===== config.mk =====
export PLATFORM = asap7
export DESIGN_NAME = tdm_demux_4ch_flat
export DESIGN_NICKNAME = d
export VERILOG_FILES = /design/src/rtl/tdm_demux_4ch_if.sv /design/src/rtl/tdm_demux_4ch.sv /design/src/flat_wrapper.sv
export SDC_FILE = /design/constraint.sdc
export NUM_CORES = 1
export LEC_CHECK = 0
export BUFFER_PORTS_ARGS = -buffer_cell BUFx2_ASAP7_75t_R
export CAP_MARGIN = 30
export CORE_AREA = 1 1 5.1 5.3
export CORNER = BC
export CTS_BUF_LIST = BUFx8_ASAP7_75t_R
export DETAILED_ROUTE_END_ITERATION = 10
export DIE_AREA = 0 0 6.1 6.3
export PLACE_DENSITY = 0.76
export SLEW_MARGIN = 20
export SYNTH_ARGS = -nofsm -noshare
export SYNTH_HDL_FRONTEND = slang
export SYNTH_SLANG_ARGS = --single-unit

===== constraint.sdc =====
# times in ps, capacitances in fF
create_clock -name clk -period 159 [get_ports clk]
set_input_delay 23.85 -clock clk [delete_from_list [all_inputs] [get_ports clk]]
set_output_delay 23.85 -clock clk [all_outputs]
set_load 0.5 [all_outputs]

===== src/rtl/tdm_demux_4ch_if.sv =====
// Slot-serial receive bus for the 4-channel TDM demultiplexer.
// The master side drives samples and observes the rebuilt frames; the slave side is the demux.
interface tdm_demux_4ch_if #(
  parameter int DW = 1
);
  logic [DW-1:0]   din;
  logic            din_valid;
  logic            frame_sync;
  logic [4*DW-1:0] dout;
  logic            dout_valid;
  logic [1:0]      slot;
  logic            locked;
  logic            sync_err;

  modport master (
    output din, din_valid, frame_sync,
    input  dout, dout_valid, slot, locked, sync_err
  );

  modport slave (
    input  din, din_valid, frame_sync,
    output dout, dout_valid, slot, locked, sync_err
  );
endinterface


===== src/rtl/tdm_demux_4ch.sv =====
// Four-channel TDM demultiplexer: locks onto frame_sync and rebuilds each
// frame of four slot samples into one parallel word. All outputs are registered.
module tdm_demux_4ch #(
  parameter int DW = 1
) (
  input  logic          clk,
  input  logic          rst_n,
  tdm_demux_4ch_if.slave bus
);

  typedef enum logic {
    HUNT = 1'b0,
    LOCK = 1'b1
  } state_t;

  state_t             state_r;
  logic [1:0]         slot_r;
  logic [2:0][DW-1:0] shadow_r;
  logic [4*DW-1:0]    dout_r;
  logic               dout_valid_r;
  logic               sync_err_r;

  // Lock FSM, slot tracking, shadow capture and frame output registers.
  always_ff @(posedge clk or negedge rst_n) begin
    if (!rst_n) begin
      state_r      <= HUNT;
      slot_r       <= 2'd0;
      shadow_r     <= '0;
      dout_r       <= '0;
      dout_valid_r <= 1'b0;
      sync_err_r   <= 1'b0;
    end else begin
      dout_valid_r <= 1'b0;
      sync_err_r   <= 1'b0;
      case (state_r)
        HUNT: begin
          if (bus.din_valid && bus.frame_sync) begin
            shadow_r[0] <= bus.din;
            slot_r      <= 2'd1;
            state_r     <= LOCK;
          end
        end
        LOCK: begin
          if (bus.din_valid) begin
            if (bus.frame_sync) begin
              // A sync anywhere but slot 0 drops the partial frame and restarts it,
              // and it wins over completion at slot 3.
              sync_err_r  <= (slot_r != 2'd0);
              shadow_r[0] <= bus.din;
              slot_r      <= 2'd1;
            end else begin
              case (slot_r)
                2'd0: begin
                  sync_err_r <= 1'b1;
                  slot_r     <= 2'd0;
                  state_r    <= HUNT;
                end
                2'd1: begin
                  shadow_r[1] <= bus.din;
                  slot_r      <= 2'd2;
                end
                2'd2: begin
                  shadow_r[2] <= bus.din;
                  slot_r      <= 2'd3;
                end
                default: begin
                  dout_r       <= {bus.din, shadow_r};
                  dout_valid_r <= 1'b1;
                  slot_r       <= 2'd0;
                end
              endcase
            end
          end
        end
        default: begin
          state_r <= HUNT;
          slot_r  <= 2'd0;
        end
      endcase
    end
  end

  assign bus.dout       = dout_r;
  assign bus.dout_valid = dout_valid_r;
  assign bus.slot       = slot_r;
  assign bus.locked     = (state_r == LOCK);
  assign bus.sync_err   = sync_err_r;

endmodule


===== src/flat_wrapper.sv =====
// flat-port wrapper written by rule: the top's interface ports become plain ports
module tdm_demux_4ch_flat 
#(
  parameter int DW = 1
)
  (clk, rst_n, bus_din, bus_din_valid, bus_frame_sync, bus_dout, bus_dout_valid, bus_slot, bus_locked, bus_sync_err);
  tdm_demux_4ch_if #(.DW(DW)) bus_i ();
  input  logic clk;
  input  logic rst_n;
  input wire logic [$bits(bus_i.din)-1:0] bus_din;
  input wire logic [$bits(bus_i.din_valid)-1:0] bus_din_valid;
  input wire logic [$bits(bus_i.frame_sync)-1:0] bus_frame_sync;
  output wire logic [$bits(bus_i.dout)-1:0] bus_dout;
  output wire logic [$bits(bus_i.dout_valid)-1:0] bus_dout_valid;
  output wire logic [$bits(bus_i.slot)-1:0] bus_slot;
  output wire logic [$bits(bus_i.locked)-1:0] bus_locked;
  output wire logic [$bits(bus_i.sync_err)-1:0] bus_sync_err;
  assign bus_i.din = bus_din;
  assign bus_i.din_valid = bus_din_valid;
  assign bus_i.frame_sync = bus_frame_sync;
  assign bus_dout = bus_i.dout;
  assign bus_dout_valid = bus_i.dout_valid;
  assign bus_slot = bus_i.slot;
  assign bus_locked = bus_i.locked;
  assign bus_sync_err = bus_i.sync_err;
  tdm_demux_4ch #(.DW(DW)) u_core (.clk(clk), .rst_n(rst_n), .bus(bus_i));
endmodule

==> Word level (Yosys, flattened, before mapping) <==
Cells that the tools add are included.
{ "totals": {"ff_bits": 12, "out_inout_bits": 9, "elab_cells": 47} }
{ "classes": {"n_eq_ne": 5, "n_mux": 22, "bitwise_logic": 3, "n_reduce_logical": 9} }
{ "ops": {"columns": ["op", "count"], "rows": [
  ["1-bit two-way mux", 15],
  ["4-bit AND reduction", 3],
  ["2-bit one-hot mux with 2 select lines", 2],
  ["2-bit two-way mux", 3],
  ["2-bit inequality test (second input constant)", 2],
  ["1-bit one-hot mux with 2 select lines", 2],
  ["1-bit NOT", 3],
  ["3-bit AND reduction", 1],
  ["3-bit OR reduction", 1],
  ["2-bit by 1-bit equality test with 1-bit output (second input constant)", 1],
  ["2-bit equality test (second input constant)", 1],
  ["2-bit logical NOT", 1],
  ["2-bit by 1-bit inequality test with 1-bit output (second input constant)", 1],
  ["2-bit AND reduction", 1],
  ["2-bit nonzero test", 1],
  ["1-bit logical AND", 1]
]} }

==> Depth between registers and ports, before layout <==
Gate-level depths: netlist (run 1).
{ "logic_depth": {"word_depth": 6, "depth_mapped": 5} }

==> Worst setup path after synthesis (run 1) <==
Ideal clock, no wire load.
{ "synth_timing": {"kind": "reg-to-reg", "startpoint": "register u_core.slot_r[0] (netlist: u_core.bus.slot[0])", "endpoint": "register u_core.dout_r[1] (netlist: u_core.bus.dout[1])", "setup_ps": 15.1, "arrival_ps": 125.1, "path_slack_ps": 18.9, "stages_incl_launch_ff": 4, "period_less_slack_ps": 140.1, "path_cell_list": "DFFASRHQNx1 > OR5x2 > AND2x2 > AOI21x1"} }
{ "synth_via": {"elab_chain_cells": 4, "word_cells_on_any_way": 6, "classes_between": "2 x eq/ne; 1 x bitwise; 3 x reduce/logical"} }
{ "synth_lines": {"columns": ["element", "line", "text"], "rows": [
  ["start, declared", "tdm_demux_4ch.sv:17", "logic [1:0] slot_r;"],
  ["start signal, assigned", "tdm_demux_4ch.sv:27", "slot_r <= 2'd0;"],
  ["start signal, assigned", "tdm_demux_4ch.sv:39", "slot_r <= 2'd1;"],
  ["start signal, assigned", "tdm_demux_4ch.sv:50", "slot_r <= 2'd1;"],
  ["2-bit equality test, or another cell as far along", "tdm_demux_4ch.sv:52", "case (slot_r)"],
  ["3-bit OR reduction (no source line) (*)", null, null],
  ["1-bit NOT (no source line) (*)", null, null],
  ["4-bit AND reduction (no source line) (*)", null, null],
  ["end signal, assigned", "tdm_demux_4ch.sv:67", "dout_r <= {bus.din, shadow_r};"],
  ["end, declared", "tdm_demux_4ch.sv:19", "logic [4*DW-1:0] dout_r;"]
]} }
Every way passes the cells marked *; elsewhere a longest branch is shown, timed or not.
A chain may end at the register's enable or synchronous reset.

==> Worst setup path after layout (run 1) <==
{ "layout_timing": {"startpoint": "register u_core.state_r (netlist: u_core.bus.locked)", "endpoint": "output port bus_locked"} }
{ "layout_rtl": {"columns": ["element", "line", "text"], "rows": [
  ["start, declared", "tdm_demux_4ch.sv:16", "state_t state_r;"],
  ["start signal, assigned", "tdm_demux_4ch.sv:26", "state_r <= HUNT;"],
  ["start signal, assigned", "tdm_demux_4ch.sv:40", "state_r <= LOCK;"],
  ["start signal, assigned", "tdm_demux_4ch.sv:56", "state_r <= HUNT;"],
  ["end, declared", "flat_wrapper.sv:16", "output wire logic [$bits(bus_i.locked)-1:0] bus_locked;"]
]} }
No word-level cell between the ends.

==> results.md, run 1 <==
* Status: completed
* # DRC at 0
* Grt ovf at 0
* Final setup TNS at 0 ps
* Peak Freq at about 6.7 GHz
* Die area at 38.4 um^2
* Synth unique cells at 19
* Sum of buffers and inverters on the critical path at 2
* Skew-Pair Late Insertion Delay at 32 ps
* Kind of critical path: reg -> out
* Largest net degree at the start of global routing at 13
* Count of pins over their slew limit at 0
* Crit-path leading delay family: flip-flops
* CTS Buf Count at 3
* Postcts setup bufs at 0
* Min-delay worst type: in -> async
* CP Cell Sequence: INVx1 -> BUFx2
* Die Y at 6.30 um
* First-pass GRT wire length at 234 um
* Die width at about 6.1 um
* Yosys warns at 1
* # port buffers at 13
* Critical Path RT at 135 ps
* Mapped cell area at 8.34 um^2
* # resized after CTS at 0
* Syn avg cell area at 0.146 um^2
* Setup crit end kind: output port
* Critical Path AT at 126 ps
* Area growth from synthesis to layout at 36.4%
* Crit share post-route at 0.942
* Root buf cell: BUFx8
* Ant diodes at 0
* Clock power frac at 0.320
* Min Tclk post-route at 150 ps
* Ports at 14
* Max-slew headroom at 0.876
* Syn Inst Count at 57
* Static leakage at 5.43 nW
* PwrDens at 42100 mW/mm^2
* Placement Rows at 15
* Drt wl/cell at 1.19 um
* Worst hold slack at around 4.7 ps
* Gp weighted congestion at ~0.52
* Worst Skew at 0.783 ps
* Net Switching at approximately 130 uW
* CP max stage cell: DFFASRHQNx1
* Core region area at 16.4 um^2
* WL M2 at 50 um
* Total global-route track usage at 0.0504
* CTS tree: built
* Clock Tree Buf Depth at 2
* Dpl hpwl at 107 um
* Register area share after synthesis at 0.545
* Clk sinks at 12
* M3 routed wirelength at 67 um
* Commonest non-fill, non-tap cell in the layout: BUFx2
* #FFs+latches synth at 12
* Most frequent cells in the layout: BUFx2, DFFASRHQNx1, TIEHIx1, INVx1, NAND2x1
* P_int at 351 uW
* Initial DRT Pass Iterations at 2
* Max-cap viol count at 0
* # setup viols final at 0
* Nets at 92
* Remaining antenna violation count at 0
* Worst-path maximum fanout at 5
* Final hold vios at 0
* Comb power frac at 0.299
* Share of cells above drive strength 1 at 0.384
* Worst setup SP type: register
* Via-to-Cell Ratio at 4.89
* CP max stage delay at 53 ps
* Switching share of power at 0.266
* H-tree levels at 1
* DR iter-0 viols at 11
* Detailed Route WL at 138 um
* Power share of the sequential group at 0.380
* Vias in the first global route at 530
* Peak supply drop at 9580 uV
* Routed wl M4 at 14 um
* Tightest Pin Transition at 39.6 ps
* Initial Utilization at 0.508
* Worst-path clk slew at 9 ps
* RSZ-0062 raised after global routing: no
* Routed vias at 567
-- through the flow --
stage	setup slack (ps)	total power, mW	instances	instance area [um^2]	utilization
after floorplan	18.9	0.282	68	8.82	-
after global placement	14.0	0.324	111	10.6	0.646
after detailed placement	13.4	0.327	111	10.6	0.646
after CTS	10.1	0.481	116	11.4	0.693
after global routing	5.70	0.493	116	11.4	0.693
final	9.25	0.479	116	11.4	0.693
-- flip-flops by register name, indices dropped and copies added (netlist names) --
register,flops
u_core.bus.dout,4
u_core.bus.locked,1
u_core.bus.dout_valid,1
u_core.bus.sync_err,1
u_core.bus.slot,2
u_core.shadow_r,3
-- power groups by stage --
stage               sequential (mW)  combinational (mW)  clock, mW
floorplan                     0.182               0.100          0
finish                        0.182               0.143      0.153
detailed placement            0.184               0.143          0
CTS                           0.182               0.144      0.154
global placement              0.183               0.142          0
global route                  0.185               0.151      0.158
-- worst paths after layout --
path | start | end | cells after the start | slack [ps]
max | u_core.bus.locked | bus_locked | 2 | 9
min | rst_n | u_core.bus.slot[0] | 2 | 5
max reg2reg | u_core.bus.locked | u_core.bus.dout[1] | 3 | 11
min reg2reg | u_core.shadow_r[1] | u_core.bus.dout[1] | 1 | 42
max in group asynchronous | rst_n | u_core.shadow_r[2] | 2 | 145
min in group clk | bus_din | u_core.shadow_r[1] | 2 | 10
-- timing repair --
| action | 4_1_cts | 5_1_grt |
|---|---|---|
| hold endpoints to repair | 12 | 0 |
| setup endpoints to repair | 0 | 0 |
| hold buffers | 1 | 0 |
-- logic make-up (layout without fill, tap and decap cells) --
logic type	count (synthesis)	after routing	synth area share
AOI/OAI and AO/OA	12	12	0.145
other	1	12	0.00524
and+or+nand+nor	17	17	0.191
xor gates and xnor gates	1	1	0.0192
buffers and inverters	14	32	0.0944
DFF	12	12	0.545
-- per-layer routing --
layer | GRT usage | share of wire | up-vias
M3 | 0.0879 | 0.49 | 29
M4 | 0.0241 | 0.10 | 4
M6 | 0 | 0 | 0
M1 | - | - | 225
M7 | 0 | 0 | -
M2 | 0.109 | 0.36 | 309
M5 | 0.0305 | 0.036 | 0
-- worst register-to-register path, stage by stage, from the launching register on --
cell and delay, ps:
DFFASRHQNx1 53, OR5x2 51, AND2x2 21, AOI21x1 9
-- synth_stat cells --
cell type | n | area [um^2]
INVx3 | 1 | 0.0729
DFFASRHQNx1 | 12 | 4.55
TIEHIx1 | 1 | 0.0437
BUFx2 | 1 | 0.0729
OAI21x1 | 1 | 0.117
AO21x1 | 4 | 0.350
OA21x2 | 4 | 0.408
OR5x2 | 1 | 0.131
BUFx6f | 1 | 0.146
AND3x1 | 3 | 0.262
AO21x2 | 1 | 0.102
OR5x1 | 2 | 0.233
AOI21x1 | 2 | 0.233
INVx2 | 1 | 0.0583
NAND2x1 | 6 | 0.525
NOR2x1 | 1 | 0.0875
XNOR2x2 | 1 | 0.160
AND2x2 | 4 | 0.350
INVx1 | 10 | 0.437
-- area by class of cell --
| cell class | instances | area (um^2) |
|---|---|---|
| repair buffers | 16 | 1.20 |
| flip-flops and latches | 12 | 4.55 |
| clock buffers | 4 | 0.700 |
| inverters | 12 | 0.569 |
| multi-input cells | 30 | 2.96 |
| tie cells | 12 | 0.525 |
| fillers | 93 | 5.03 |
| well taps | 30 | 0.875 |
Note: power is estimated with default switching activity, not from simulation.
==> run 2: changes to the inputs <==
- HOLD_SLACK_MARGIN: default -> 6.0
==> run 2 against run 1 <==
Net effect: sequential share of layout area decreased by 0.51 points; maximum frequency is 0.59% higher; wire length up 2.2%; critical endpoint unchanged; clock power hardly changed; critical path type unchanged; utilization up 0.89 points; combinational power hardly changed; final area grew 1.3%; non-clock buffer count increased by 2; largest power group unchanged; via count decreased by 2.1%; sequential power is essentially flat; sequential cell count did not move.
==> results.md, run 2 (synthesized netlist as in run 1, its figures left out) <==
* Root buf cell: BUFx8 (unchanged)
* Initial DRT Pass Iterations at 3 (was 2)
* Static leakage at 5.51 nW (was 5.43 nW)
* Worst Skew at 0.804 ps (was 0.783 ps)
* RSZ-0062 raised after global routing: no (unchanged)
* Max-cap viol count at 0 (unchanged)
* Worst-path clk slew at 9 ps (about the same)
* R2R cell count at 3 (unchanged)
* CTS Buf Count at 3 (unchanged)
* Fill cells at 91 (was 93)
* Drt wl/cell at 1.19 um (about the same)
* Die Y at 6.30 um (unchanged)
* Postcts setup bufs at 0 (unchanged)
* Total global-route track usage at 0.0526 (was 0.0504)
* Grt ovf at 0 (unchanged)
* # port buffers at 13 (unchanged)
* Clock Tree Buf Depth at 2 (unchanged)
* Setup WS post-layout at 10.1 ps (was 9.25 ps)
* Count of pins over their slew limit at 0 (unchanged)
* Die width at 6.10 um (unchanged)
* Max reg flops at 4 (unchanged)
* Via-to-Cell Ratio at 4.70 (was 4.89)
* Critical Path Source: u_core.bus.locked (unchanged)
* Register Area at 4.55 um^2 (unchanged)
* Skew-Pair Late Insertion Delay at 32 ps (about the same)
* Min Tclk post-route at 149 ps (was 150 ps)
* Dpl hpwl at 107 um (unchanged)
* Clock power frac at 0.320 (about the same)
* Kind of critical path: reg -> out (unchanged)
* # resized after CTS at 0 (unchanged)
* Crit share post-route at 0.936 (was 0.942)
* Peak Freq at 6.72 GHz (was 6.68 GHz)
* RR Startpoint: u_core.bus.slot[0] (was u_core.bus.locked)
* Clk sinks at 12 (unchanged)
* Worst setup SP type: register (unchanged)
* Power share of the sequential group at 0.379 (was 0.380)
* Max-slew headroom at 0.879 (was 0.876)
* Largest net degree at the start of global routing at 9 (was 13)
* Final hold vios at 0 (unchanged)
* PwrDens at 41700 mW/mm^2 (was 42100 mW/mm^2)
* R2r setup slk at 12 ps (was 11 ps)
* Status: completed (unchanged)
* Setup crit end kind: output port (unchanged)
* Peak supply drop at 9580 uV (about the same)
* Net Switching at 128 uW (about the same)
* Tightest Pin Transition at 38.8 ps (was 39.6 ps)
* Initial Utilization at 0.508 (unchanged)
* Die area at 38.4 um^2 (unchanged)
* Remaining antenna violation count at 0 (unchanged)
* Multi-input logic area at 2.96 um^2 (unchanged)
* Detailed Route WL at 141 um (was 138 um)
* Vias in the first global route at 534 (was 530)
* DR iter-0 viols at 6 (was 11)
* Most frequent cells in the layout: BUFx2, DFFASRHQNx1, TIEHIx1, INVx1, NAND2x1 (unchanged)
* Hold_buf cts at 3 (was 1)
* Hold Path Depth at 2
* First-pass GRT wire length at 245 um (was 234 um)
* Setup WS pre-CTS at 13.4 ps (unchanged)
* Power consumption at 480 uW (was 479 uW)
* # setup viols final at 0 (unchanged)
* Share of cells above drive strength 1 at 0.398 (was 0.384)
* Routed vias at 555 (was 567)
* Commonest non-fill, non-tap cell in the layout: BUFx2 (unchanged)
* Critical Path AT at 125 ps (was 126 ps)
* P_int at 352 uW (was 351 uW)
* Final setup TNS at 0 ps (unchanged)
* H-tree levels at 1 (unchanged)
* CTS tree: built (unchanged)
* Nets at 94 (was 92)
* Comb power frac at 0.301 (was 0.299)
* Setup crit end: bus_locked (unchanged)
* Placement Rows at 15 (unchanged)
* Reg-to-reg endpoint: u_core.bus.dout[1] (unchanged)
* Area growth from synthesis to layout at 38.1% (was 36.4%)
* Final instance area at 11.5 um^2 (was 11.4 um^2)
* Ant diodes at 0 (unchanged)
* Switching share of power at 0.266 (about the same)
* Worst-path maximum fanout at 5 (unchanged)
* # DRC at 0 (unchanged)
* Critical Path RT at 135 ps (about the same)
* Gp weighted congestion at 0.518 (unchanged)
* Core region area at 16.4 um^2 (unchanged)
* Ports at 14 (unchanged)
* Cell Area, Placed at 10.6 um^2 (unchanged)
* Min-delay worst type: in -> reg (was in -> async)
-- run 2: metal layers --
metal | part of all wire | global-route usage | vias to the layer above | wire [um]
M1 | - | - | 229 | -
M2 | 0.35 | 0.112 | 296 | 50
M3 | 0.49 | 0.0928 | 26 | 69
M4 | 0.099 | 0.0241 | 4 | 14
M5 | 0.043 | 0.0326 | 0 | 6
M6 | 0 | 0 | 0 | 0
M7 | 0 | 0 | - | 0
-- run 2: worst min-delay path by stage --
stage,from,end,slack (ps)
final,bus_din,u_core.shadow_r[1],10
after global routing,bus_din,u_core.shadow_r[1],11
after CTS,bus_din,u_core.shadow_r[1],10
after detailed placement,rst_n,u_core.bus.slot[0],28
after global placement,rst_n,u_core.bus.slot[0],29
after floorplan,rst_n,u_core.bus.dout[0],7
-- run 2: worst max-delay path, stage by stage, from the launching register on --
cell         delay [ps]
DFFASRHQNx1          53
INVx1                22
BUFx2                17
-- run 2: final cells by class --
cell class                      instances  share of cell area
Tap cell                               30              0.0759
Tie cell                               12              0.0456
Multi-Input combinational cell         30               0.257
Clock buffer                            4              0.0608
Inverter                               12              0.0494
Sequential cell                        12               0.395
Timing Repair Buffer                   18               0.116
-- run 2: power groups by stage --
stage	clock network, mW	logic [mW]	registers, mW
2_1_floorplan	0	0.100	0.182
3_3_place_gp	0	0.142	0.183
3_5_place_dp	0	0.143	0.184
4_1_cts	0.154	0.145	0.182
5_1_grt	0.158	0.152	0.185
6_report	0.153	0.144	0.182
-- run 2: through the flow --
| stage | hold WS (ps) | util | cells |
|---|---|---|---|
| 2_1_floorplan | 6.95 | - | 68 |
| 3_3_place_gp | 28.5 | 0.646 | 111 |
| 3_5_place_dp | 28.5 | 0.646 | 111 |
| 4_1_cts | 10.4 | 0.702 | 118 |
| 5_1_grt | 10.8 | 0.702 | 118 |
| 6_report | 10.4 | 0.702 | 118 |
==> run 3: changes to the inputs <==
--- a/config.mk
+++ b/config.mk
@@ -15,4 +15,5 @@
 export HOLD_SLACK_MARGIN = 6.0
 export PLACE_DENSITY = 0.76
+export RECOVER_POWER = 50
 export SLEW_MARGIN = 20
 export SYNTH_ARGS = -nofsm -noshare
==> constraint.sdc (replaced) <==
# times in ps, capacitances in fF
create_clock -name clk -period 159 [get_ports clk]
set_input_delay 7.95 -clock clk [delete_from_list [all_inputs] [get_ports clk]]
set_output_delay 7.95 -clock clk [all_outputs]
set_load 0.5 [all_outputs]
==> run 3 against run 2 <==
Net effect: sequential power about the same; die area unchanged; critical path type is now reg -> reg; maximum frequency decreased by 1.3%; via count increased by 7.2%; highest routed layer unchanged.
==> results.md, run 3 (synthesized netlist as in run 1, its figures left out) <==
* Grt ovf at 0 (unchanged)
* Count of pins over their slew limit at 0 (unchanged)
* Remaining antenna violation count at 0 (unchanged)
* Worst Skew at 0.753 ps (was 0.804 ps)
* Final setup TNS at 0 ps (unchanged)
* PwrDens at 41100 mW/mm^2 (was 41700 mW/mm^2)
* Core region area at 16.4 um^2 (unchanged)
* CTS tree: built (unchanged)
* CTS Buf Count at 3 (unchanged)
* # resized after CTS at 0 (unchanged)
* Max-slew headroom at 0.878 (was 0.879)
* Worst hold slack at 6.43 ps (was 10.4 ps)
* Nets at 97 (was 94)
* Max reg flops at 4 (unchanged)
* Status: completed (unchanged)
* Gp weighted congestion at 0.513 (was 0.518)
* Die area at 38.4 um^2 (unchanged)
* Kind of critical path: reg -> reg (was reg -> out)
* Hold_buf cts at 7 (was 3)
* Root buf cell: BUFx8 (unchanged)
* # setup viols final at 0 (unchanged)
* Peak Freq at 6.63 GHz (was 6.72 GHz)
* Via-to-Cell Ratio at 4.92 (was 4.70)
* Skew-Pair Late Insertion Delay at 32 ps (about the same)
* Tightest Pin Transition at 39.1 ps (was 38.8 ps)
* DR iter-0 viols at 9 (was 6)
* Dpl hpwl at 105 um (was 107 um)
* Static leakage at 5.64 nW (was 5.51 nW)
* Die Y at 6.30 um (unchanged)
* Crit share post-route at 0.948 (was 0.936)
* Area growth from synthesis to layout at 40.6% (was 38.1%)
* Die width at 6.10 um (unchanged)
* Min-delay worst type: in -> reg (unchanged)
* Placement Rows at 15 (unchanged)
* Ports at 14 (unchanged)
* Max-cap viol count at 0 (unchanged)
* Largest net degree at the start of global routing at 13 (was 9)
* Detailed Route WL at 142 um (was 141 um)
* Initial DRT Pass Iterations at 2 (was 3)
* Postcts setup bufs at 0 (unchanged)
* Drt wl/cell at 1.17 um (was 1.19 um)
* Ant diodes at 0 (unchanged)
* Clock Tree Buf Depth at 2 (unchanged)
* Total global-route track usage at 0.0525 (was 0.0526)
* Register Area at 4.55 um^2 (unchanged)
* Vias in the first global route at 605 (was 534)
* Worst setup SP type: register (unchanged)
* # DRC at 0 (unchanged)
* Setup crit end kind: register (was output port)
* Fill cells at 87 (was 91)
* Share of cells above drive strength 1 at 0.418 (was 0.398)
* First-pass GRT wire length at 243 um (was 245 um)
* Clk sinks at 12 (unchanged)
* Commonest non-fill, non-tap cell in the layout: BUFx2 (unchanged)
* Critical Path RT at 177 ps (was 135 ps)
* Non-filler cells, final at 121 (was 118)
* Fin util at 0.715 (was 0.702)
* H-tree levels at 1 (unchanged)
* Routed vias at 595 (was 555)
* Final hold vios at 0 (unchanged)
* Critical Path AT at 169 ps (was 125 ps)
* Most frequent cells in the layout: BUFx2, DFFASRHQNx1, TIEHIx1, INVx1, NAND2x1 (unchanged)
* Min Tclk post-route at 151 ps (was 149 ps)
* Initial Utilization at 0.508 (unchanged)
* Peak supply drop at 9780 uV (was 9580 uV)
* # port buffers at 13 (unchanged)
* Power consumption at 482 uW (was 480 uW)
* Cells after DPL at 110 (was 111)
* Worst-path maximum fanout at 6 (was 5)
* Multi-input logic area at 2.96 um^2 (unchanged)
* RSZ-0062 raised after global routing: no (unchanged)
* Worst-path clk slew at 9 ps (about the same)
-- run 3: cell count changes in the layout (fill, tap and decap cells not counted), sizes merged --
cell / delta
BUF: +3
-- run 3: path summary, 6_finish.rpt --
check                                    from                   to  slack [ps]  cells past startpoint
min reg2reg                u_core.shadow_r[1]   u_core.bus.dout[1]          42                      1
min                                   bus_din   u_core.shadow_r[1]           6                      3
min in group asynchronous               rst_n  u_core.bus.sync_err          11                      4
max in group asynchronous               rst_n   u_core.bus.dout[0]         137                      4
max reg2reg                u_core.bus.slot[0]   u_core.bus.dout[1]           8                      3
max                        u_core.bus.slot[0]   u_core.bus.dout[1]           8                      3
-- run 3: through the flow --
stage,worst slack (ps),instance area (um^2)
2_1_floorplan,18.9,8.82
3_3_place_gp,14.4,10.5
3_5_place_dp,13.0,10.5
4_1_cts,10.8,11.7
5_1_grt,7.68,11.7
6_report,8.23,11.7
-- run 3: routing by layer --
metal	part of all wire	wire (um)	vias to the layer above	track usage
M4	0.13	18	8	0.0287
M6	0	0	0	0
M5	0.042	6	0	0.0370
M7	0	0	-	0
M1	-	-	235	-
M3	0.50	71	36	0.0976
M2	0.32	46	316	0.0973
-- run 3: layout make-up --
class / count / share of cell area
Multi-Input combinational cell: 30 / 0.252
Sequential cell: 12 / 0.388
Inverter: 12 / 0.0485
Tie cell: 12 / 0.0448
Clock buffer: 4 / 0.0597
Tap cell: 30 / 0.0746
Timing Repair Buffer: 21 / 0.132
-- run 3: critical path, cell delays in order (launching register included) --
cell	delay, ps
DFFASRHQNx1	53
OR5x2	52
AND2x2	21
AOI21x1	9
-- run 3: where the power goes --
part / leakage, nW / switching, mW / internal (mW) / total, mW
combinational: 3.62 / 0.0604 / 0.0859 / 0.146
sequential: 1.41 / 0.0277 / 0.154 / 0.182
clock: 0.609 / 0.0407 / 0.113 / 0.154
